`src/rtl/fir_pkg.sv`:
```
// Shared types and constants for the FIR output decimator.
package fir_pkg;

    localparam int DEF_WIDTH = 16;

    typedef enum logic {ST_WARMUP, ST_RUN} dec_state_t;

    typedef logic [DEF_WIDTH-1:0] sample_t;

    // Bits needed to count 0..n-1; a zero-width counter is never wanted.
    function automatic int bits_for(input int n);
        return (n < 2) ? 1 : $clog2(n);
    endfunction

endpackage

```
`src/rtl/fir_decimator_if.sv`:
```
// FIR output bus into the decimator, plus its valid/ready drain side and status.
interface fir_decimator_if
    import fir_pkg::*;
#(
    parameter int WIDTH = DEF_WIDTH,
    parameter int DEPTH = 8
);
    localparam int CW = $clog2(DEPTH + 1);

    logic             in_en;
    logic [WIDTH-1:0] Yn;
    logic [WIDTH-1:0] out_data;
    logic             out_valid;
    logic             out_ready;
    logic [CW-1:0]    count;
    logic             overflow;

    modport master (
        output in_en, Yn, out_ready,
        input  out_data, out_valid, count, overflow
    );

    modport slave (
        input  in_en, Yn, out_ready,
        output out_data, out_valid, count, overflow
    );

endinterface

```
`src/rtl/fir_decimator_sync_fifo.sv`:
```
// First-word-fall-through FIFO with an explicit fill count so full and empty never alias.
module sync_fifo
    import fir_pkg::*;
#(
    parameter int WIDTH = DEF_WIDTH,
    parameter int DEPTH = 8
) (
    input  logic                       clk,
    input  logic                       rst,
    input  logic                       push,
    input  logic                       pop,
    input  logic [WIDTH-1:0]           wr_data,
    output logic [WIDTH-1:0]           rd_data,
    output logic                       full,
    output logic                       empty,
    output logic [$clog2(DEPTH+1)-1:0] count
);
    localparam int AW = $clog2(DEPTH);
    localparam int CW = $clog2(DEPTH + 1);

    logic [WIDTH-1:0] mem [DEPTH];
    logic [AW-1:0]    wr_ptr;
    logic [AW-1:0]    rd_ptr;
    logic             do_push;
    logic             do_pop;

    assign empty   = (count == '0);
    assign full    = (count == CW'(DEPTH));
    // A pop on an empty FIFO is ignored; a pop frees the slot a full-FIFO push needs.
    assign do_pop  = pop && !empty;
    assign do_push = push && (!full || do_pop);
    assign rd_data = mem[rd_ptr];

    always_ff @(posedge clk) begin
        if (rst) begin
            wr_ptr <= '0;
            rd_ptr <= '0;
            count  <= '0;
        end else begin
            if (do_push) wr_ptr <= wr_ptr + 1'b1;
            if (do_pop)  rd_ptr <= rd_ptr + 1'b1;
            case ({do_push, do_pop})
                2'b10:   count <= count + 1'b1;
                2'b01:   count <= count - 1'b1;
                default: ;
            endcase
        end
    end

    always_ff @(posedge clk) begin
        if (do_push) mem[wr_ptr] <= wr_data;
    end

endmodule

```
`src/rtl/fir_decimator.sv`:
```
// Drops the FIR start-up transient, keeps one of every DECIM samples and buffers them
// for a valid/ready consumer.
module fir_decimator
    import fir_pkg::*;
#(
    parameter int WIDTH  = DEF_WIDTH,
    parameter int DECIM  = 4,
    parameter int WARMUP = 3,
    parameter int DEPTH  = 8
) (
    input logic            clk,
    input logic            rst,
    fir_decimator_if.slave bus
);
    localparam int WW = bits_for(WARMUP + 1);
    localparam int PW = bits_for(DECIM);
    localparam int CW = $clog2(DEPTH + 1);

    dec_state_t       state;
    logic [WW-1:0]    warm_cnt;
    logic [PW-1:0]    phase;
    logic             overflow;
    logic             keep;
    logic             pop;
    logic             drop;
    logic             full;
    logic             empty;
    logic [WIDTH-1:0] head;
    logic [CW-1:0]    fill;

    assign keep = bus.in_en && (state == ST_RUN) && (phase == '0);
    assign pop  = !empty && bus.out_ready;
    assign drop = keep && full && !pop;

    always_ff @(posedge clk) begin
        if (rst) begin
            state    <= (WARMUP == 0) ? ST_RUN : ST_WARMUP;
            warm_cnt <= '0;
            phase    <= '0;
            overflow <= 1'b0;
        end else begin
            if (bus.in_en) begin
                case (state)
                    ST_WARMUP: begin
                        // The sample that completes warm-up is itself still discarded.
                        if (warm_cnt == WW'(WARMUP - 1)) state <= ST_RUN;
                        warm_cnt <= warm_cnt + 1'b1;
                    end
                    ST_RUN: begin
                        phase <= (phase == PW'(DECIM - 1)) ? '0 : phase + 1'b1;
                    end
                    default: state <= ST_WARMUP;
                endcase
            end
            if (drop) overflow <= 1'b1;
        end
    end

    sync_fifo #(
        .WIDTH (WIDTH),
        .DEPTH (DEPTH)
    ) u_fifo (
        .clk     (clk),
        .rst     (rst),
        .push    (keep),
        .pop     (pop),
        .wr_data (bus.Yn),
        .rd_data (head),
        .full    (full),
        .empty   (empty),
        .count   (fill)
    );

    assign bus.out_data  = head;
    assign bus.out_valid = !empty;
    assign bus.count     = fill;
    assign bus.overflow  = overflow;

endmodule

```
`src/flat_wrapper.sv`:
```
// flat-port wrapper written by rule: the top's interface ports become plain ports
module fir_decimator_flat import fir_pkg::*;
#(
    parameter int WIDTH  = DEF_WIDTH,
    parameter int DECIM  = 4,
    parameter int WARMUP = 3,
    parameter int DEPTH  = 8
)
  (clk, rst, bus_in_en, bus_Yn, bus_out_ready, bus_out_data, bus_out_valid, bus_count, bus_overflow);
  fir_decimator_if #(.WIDTH(WIDTH), .DEPTH(DEPTH)) bus_i ();
  input logic clk;
  input logic rst;
  input wire logic [$bits(bus_i.in_en)-1:0] bus_in_en;
  input wire logic [$bits(bus_i.Yn)-1:0] bus_Yn;
  input wire logic [$bits(bus_i.out_ready)-1:0] bus_out_ready;
  output wire logic [$bits(bus_i.out_data)-1:0] bus_out_data;
  output wire logic [$bits(bus_i.out_valid)-1:0] bus_out_valid;
  output wire logic [$bits(bus_i.count)-1:0] bus_count;
  output wire logic [$bits(bus_i.overflow)-1:0] bus_overflow;
  assign bus_i.in_en = bus_in_en;
  assign bus_i.Yn = bus_Yn;
  assign bus_i.out_ready = bus_out_ready;
  assign bus_out_data = bus_i.out_data;
  assign bus_out_valid = bus_i.out_valid;
  assign bus_count = bus_i.count;
  assign bus_overflow = bus_i.overflow;
  fir_decimator #(.WIDTH(WIDTH), .DECIM(DECIM), .WARMUP(WARMUP), .DEPTH(DEPTH)) u_core (.clk(clk), .rst(rst), .bus(bus_i));
endmodule
```
`config.mk`:
```
export PLATFORM = ihp-sg13g2
export DESIGN_NAME = fir_decimator_flat
export DESIGN_NICKNAME = d
export VERILOG_FILES = /design/src/rtl/fir_pkg.sv /design/src/rtl/fir_decimator_if.sv /design/src/rtl/fir_decimator_sync_fifo.sv /design/src/rtl/fir_decimator.sv /design/src/flat_wrapper.sv
export SDC_FILE = /design/constraint.sdc
export NUM_CORES = 1
export LEC_CHECK = 0
export ABC_AREA = 1
export BUFFER_PORTS_ARGS = -buffer_cell sg13g2_buf_2
export CAP_MARGIN = 20
export CORE_MARGIN = 30
export CORE_UTILIZATION = 30
export CTS_CLUSTER_DIAMETER = 40
export DETAILED_ROUTE_END_ITERATION = 6
export SYNTH_ARGS = -nofsm -noshare
export SYNTH_HDL_FRONTEND = slang
export SYNTH_SLANG_ARGS = --single-unit
```
`constraint.sdc`:
```
create_clock -name clk -period 1.2 [get_ports clk]
set_clock_uncertainty 0.1 [all_clocks]
set_input_delay 0.06 -clock clk [delete_from_list [all_inputs] [get_ports clk]]
set_output_delay 0.06 -clock clk [all_outputs]
set_load 0.03 [all_outputs]
```
==> impl_metrics.yaml <==
run_status:
  run_status: "complete, but fails checks"
  violations_in_the_final_reports: "max-fanout violations, negative setup slack"
grt:
  grt_pass1_vias: 6248
  grt_pass1_wl_um: 40600
  largest_net_degree_at_the_start_of_global_routing: 17
  antenna_violations_before_repair: 0
  grt-ovfl-total: 0
  groute.usage.overall: 0.0496
die:
  floorplan.rows: 54
  top_level_ports: 42
  die-height_um: 266
  die_w_um: 266
  tap_cells: 0
  dieArea_mm2: 0.0706
  total_core_area_mm2: 0.0418
  initial_utilization: 0.303
power:
  power.density_mw_per_mm2: 826
  p_leak_nw: 1580
  finalPower_mw: 16.0
  vdd_drop_max_uv: 43200
hold_path:
  hp-class: "input port to register"
  holdCritStartpoint: "bus_out_ready"
  hold_depth: 7
  worstHoldEndpoint: "u_core.u_fifo.count[3]"
routing:
  first_iteration_detailed_routing_drc_count: 238
  detail_route.drc_violations: 0
  drt.antenna.violating_nets: 0
  dr_total_vias: 6110
  wl_metal3_um: 11300
  detail_route.wirelength.metal2_um: 14900
  wire_per_inst_um: 23.4
  post_drt_via_cell_ratio: 5.36
  detailedRoute.firstPassIterationCount: 7
  routed_wl_um: 26700
  wl_metal4_um: 528
placement:
  io_buffer_count: 41
  placed_cells: 1030
  globalplace.congestion: 0.492
  dp.final_hpwl_um: 18100
cts:
  tritoncts_num_sinks: 147
  clock_tree.htree_level_count: 5
  clk_pin_slew_worst_paths_ps: 30
  cell_at_the_root_of_the_clock_tree: "sg13g2_buf_8"
  tritoncts: "done"
  cts.path.max_buffers: 3
  clock_latency_ps: 370
  cts-buffers-inserted: 49
worst_setup_path:
  timing.reg2reg.worst_path_depth: 12
  cp.arrival_ps: 1400
  critical_path.slowest_cell: "sg13g2_dfrbpq_2"
  worstSetupEndpointType: "output pin"
  path_cells: "inv_8 > buf_16 > buf_16 > o21ai_1 > o21ai_1 > mux2_2 > buf_8"
  critical_path_class: "register to output pin"
  r2r_setup_slack_ps: -150
  required_ps: 1040
  worst_path_largest_cell_delay_ps: 230
  critical_path_peak_fanout: 7
  crit-reg2reg-launch: "u_core.state"
  startpoint_type: "register"
  regToRegEndpoint: "u_core.u_fifo.mem[3][3]"
logic_synthesis:
  synth.mux.area_fraction: 0.0229
  synthSimpleGateAreaFrac: 0.139
  synthesis.area_mm2: 0.0127
  mapped_avg_cell_area_um2: 16.2
  synth_warnings: 1
  synth.lib_cells_used.distinct: 24
  syn-instance-count: 782
  synth_top_cell_area_share: 0.568
  yosys-top-cells-count: "229 x sg13g2_o21ai_1, 147 x sg13g2_dfrbpq_1, 130 x sg13g2_nand2_1"
  synth.top_cells.by_area: "sg13g2_dfrbpq_1 57%, sg13g2_o21ai_1 16%, sg13g2_nand2_1 7.4%"
  post_synthesis_register_bit_count: 147
  synth_top_cell_by_area: "sg13g2_dfrbpq_1"
  synthMostInstantiatedCell: "sg13g2_o21ai_1"
  ys_seq_area_frac: 0.568
  synth_compound_area_frac: 0.194
  synth_xor_area_frac: 0.00343
  yosys_most_used_dff: "sg13g2_dfrbpq_1"
  combinational_family_with_the_most_area_after_synthesis: "compound AO/OA/AOI/OAI gates"
finish:
  post_layout_nonfiller_instances: 1140
  count_of_inserted_antenna_diode_cells: 0
  drive_above_1_share: 0.340
  synthToLayoutAreaGrowth_pct: 53.1
  final_util: 0.464
  design.final.nets: 1149
sta:
  worstMarginPinSlew_ps: 243
  maxSlewHeadroom: 0.903
  fin_crit_sh: 1.30
  fin_ws_ps: -355
  period_needed_ps: 1560
  max_clk_rate_ghz: 0.643
  grt_setup_unrepaired: "true"
  timing_max_transition_violations_final: 0
  drv_fanout: 1
  report.final.setup_viol: 149
  total_count_of_hold_check_failures_in_the_final_report: 0
run:
  max_cap_viol_count: 0
## state kept, by name, indices dropped and copies added (netlist names), named ones only
signal                cells
u_core.u_fifo.wr_ptr      3
u_core.warm_cnt           2
u_core.phase              2
u_core.bus.overflow       1
u_core.state              1
u_core.u_fifo.mem       128
u_core.u_fifo.rd_ptr      3
u_core.u_fifo.count       4
## worst max-delay path: cells and delay by family (launching register included)
family	cells	cell delay (ps)
buffers and inverters	4	320
muxes	1	190
AOI/OAI and AO/OA	2	300
DFF	1	230
## timing repair
action                     in CTS  in global routing
pin swaps                      18                 23
gates resized for setup       232                105
hold endpoints to repair      145                  0
setup buffers                  20                 18
hold buffers                   19                  0
setup endpoints to repair     132                155
## cells in the final DEF, fill, tap and decap left out, drive strengths merged, types with 3 or more instances in the layout
master,n
o21ai,229
dfrbpq,147
nand3,5
tiehi,147
nor2,47
nand2,155
nor3,9
a21oi,42
nor2b,3
mux2,16
inv,83
dlygate4sd3,19
xnor2,3
buf,232
## final cells by class
class	instances	area (µm²)
Clock inverter	13	70.8
Clock buffer	49	1500
Tie cell	147	1070
Timing Repair Buffer	202	4030
Multi-Input combinational cell	512	5120
Inverter	70	421
Sequential cell	147	7210
Fill cell	2342	22400
## where the power goes
group	switching [mW]	internal [mW]	total, mW
clock	1.75	3.98	5.73
sequential	0.159	7.13	7.29
combinational	1.59	1.44	3.03
total	3.50	12.6	16.0
## through the flow
step | worst slack [ps] | instance area, µm² | TNS [ps] | hold WS [ps]
2_1_floorplan | -62.0 | 13800 | -765 | 18.7
5_1_grt | -439 | 19400 | -28790 | 60.6
6_report | -355 | 19400 | -16500 | 54.1
3_5_place_dp | -143 | 15000 | -8060 | 131
3_3_place_gp | -95.8 | 15000 | -4040 | 121
4_1_cts | -265 | 18600 | -11260 | 29.7
## how the worst max path moves through the flow
stage               slack, ps                       to                    from
global placement         -100  u_core.u_fifo.mem[0][1]  u_core.u_fifo.count[1]
floorplan                 -60   u_core.u_fifo.count[3]  u_core.u_fifo.count[0]
global route             -440         bus_out_data[13]                register
detailed placement       -140  u_core.u_fifo.mem[0][0]  u_core.u_fifo.count[2]
CTS                      -270         bus_out_data[13]                register
finish                   -360         bus_out_data[13]                register
## metal layers
metal / part of all wire / global-route usage
Metal2: 0.56 / 0.122
Metal4: 0.020 / 0.000741
Metal5: 0 / 0
Metal3: 0.42 / 0.0796
## kinds of logic (layout without fill, tap and decap cells)
logic type,Yosys count,in the layout
other,1,147
DFF,147,147
muxes,16,16
xor gates and xnor gates,3,3
buffers and inverters,122,334
and+or+nand+nor,222,222
AOI/OAI and AO/OA,271,271
(Power assumes the default switching activity.)
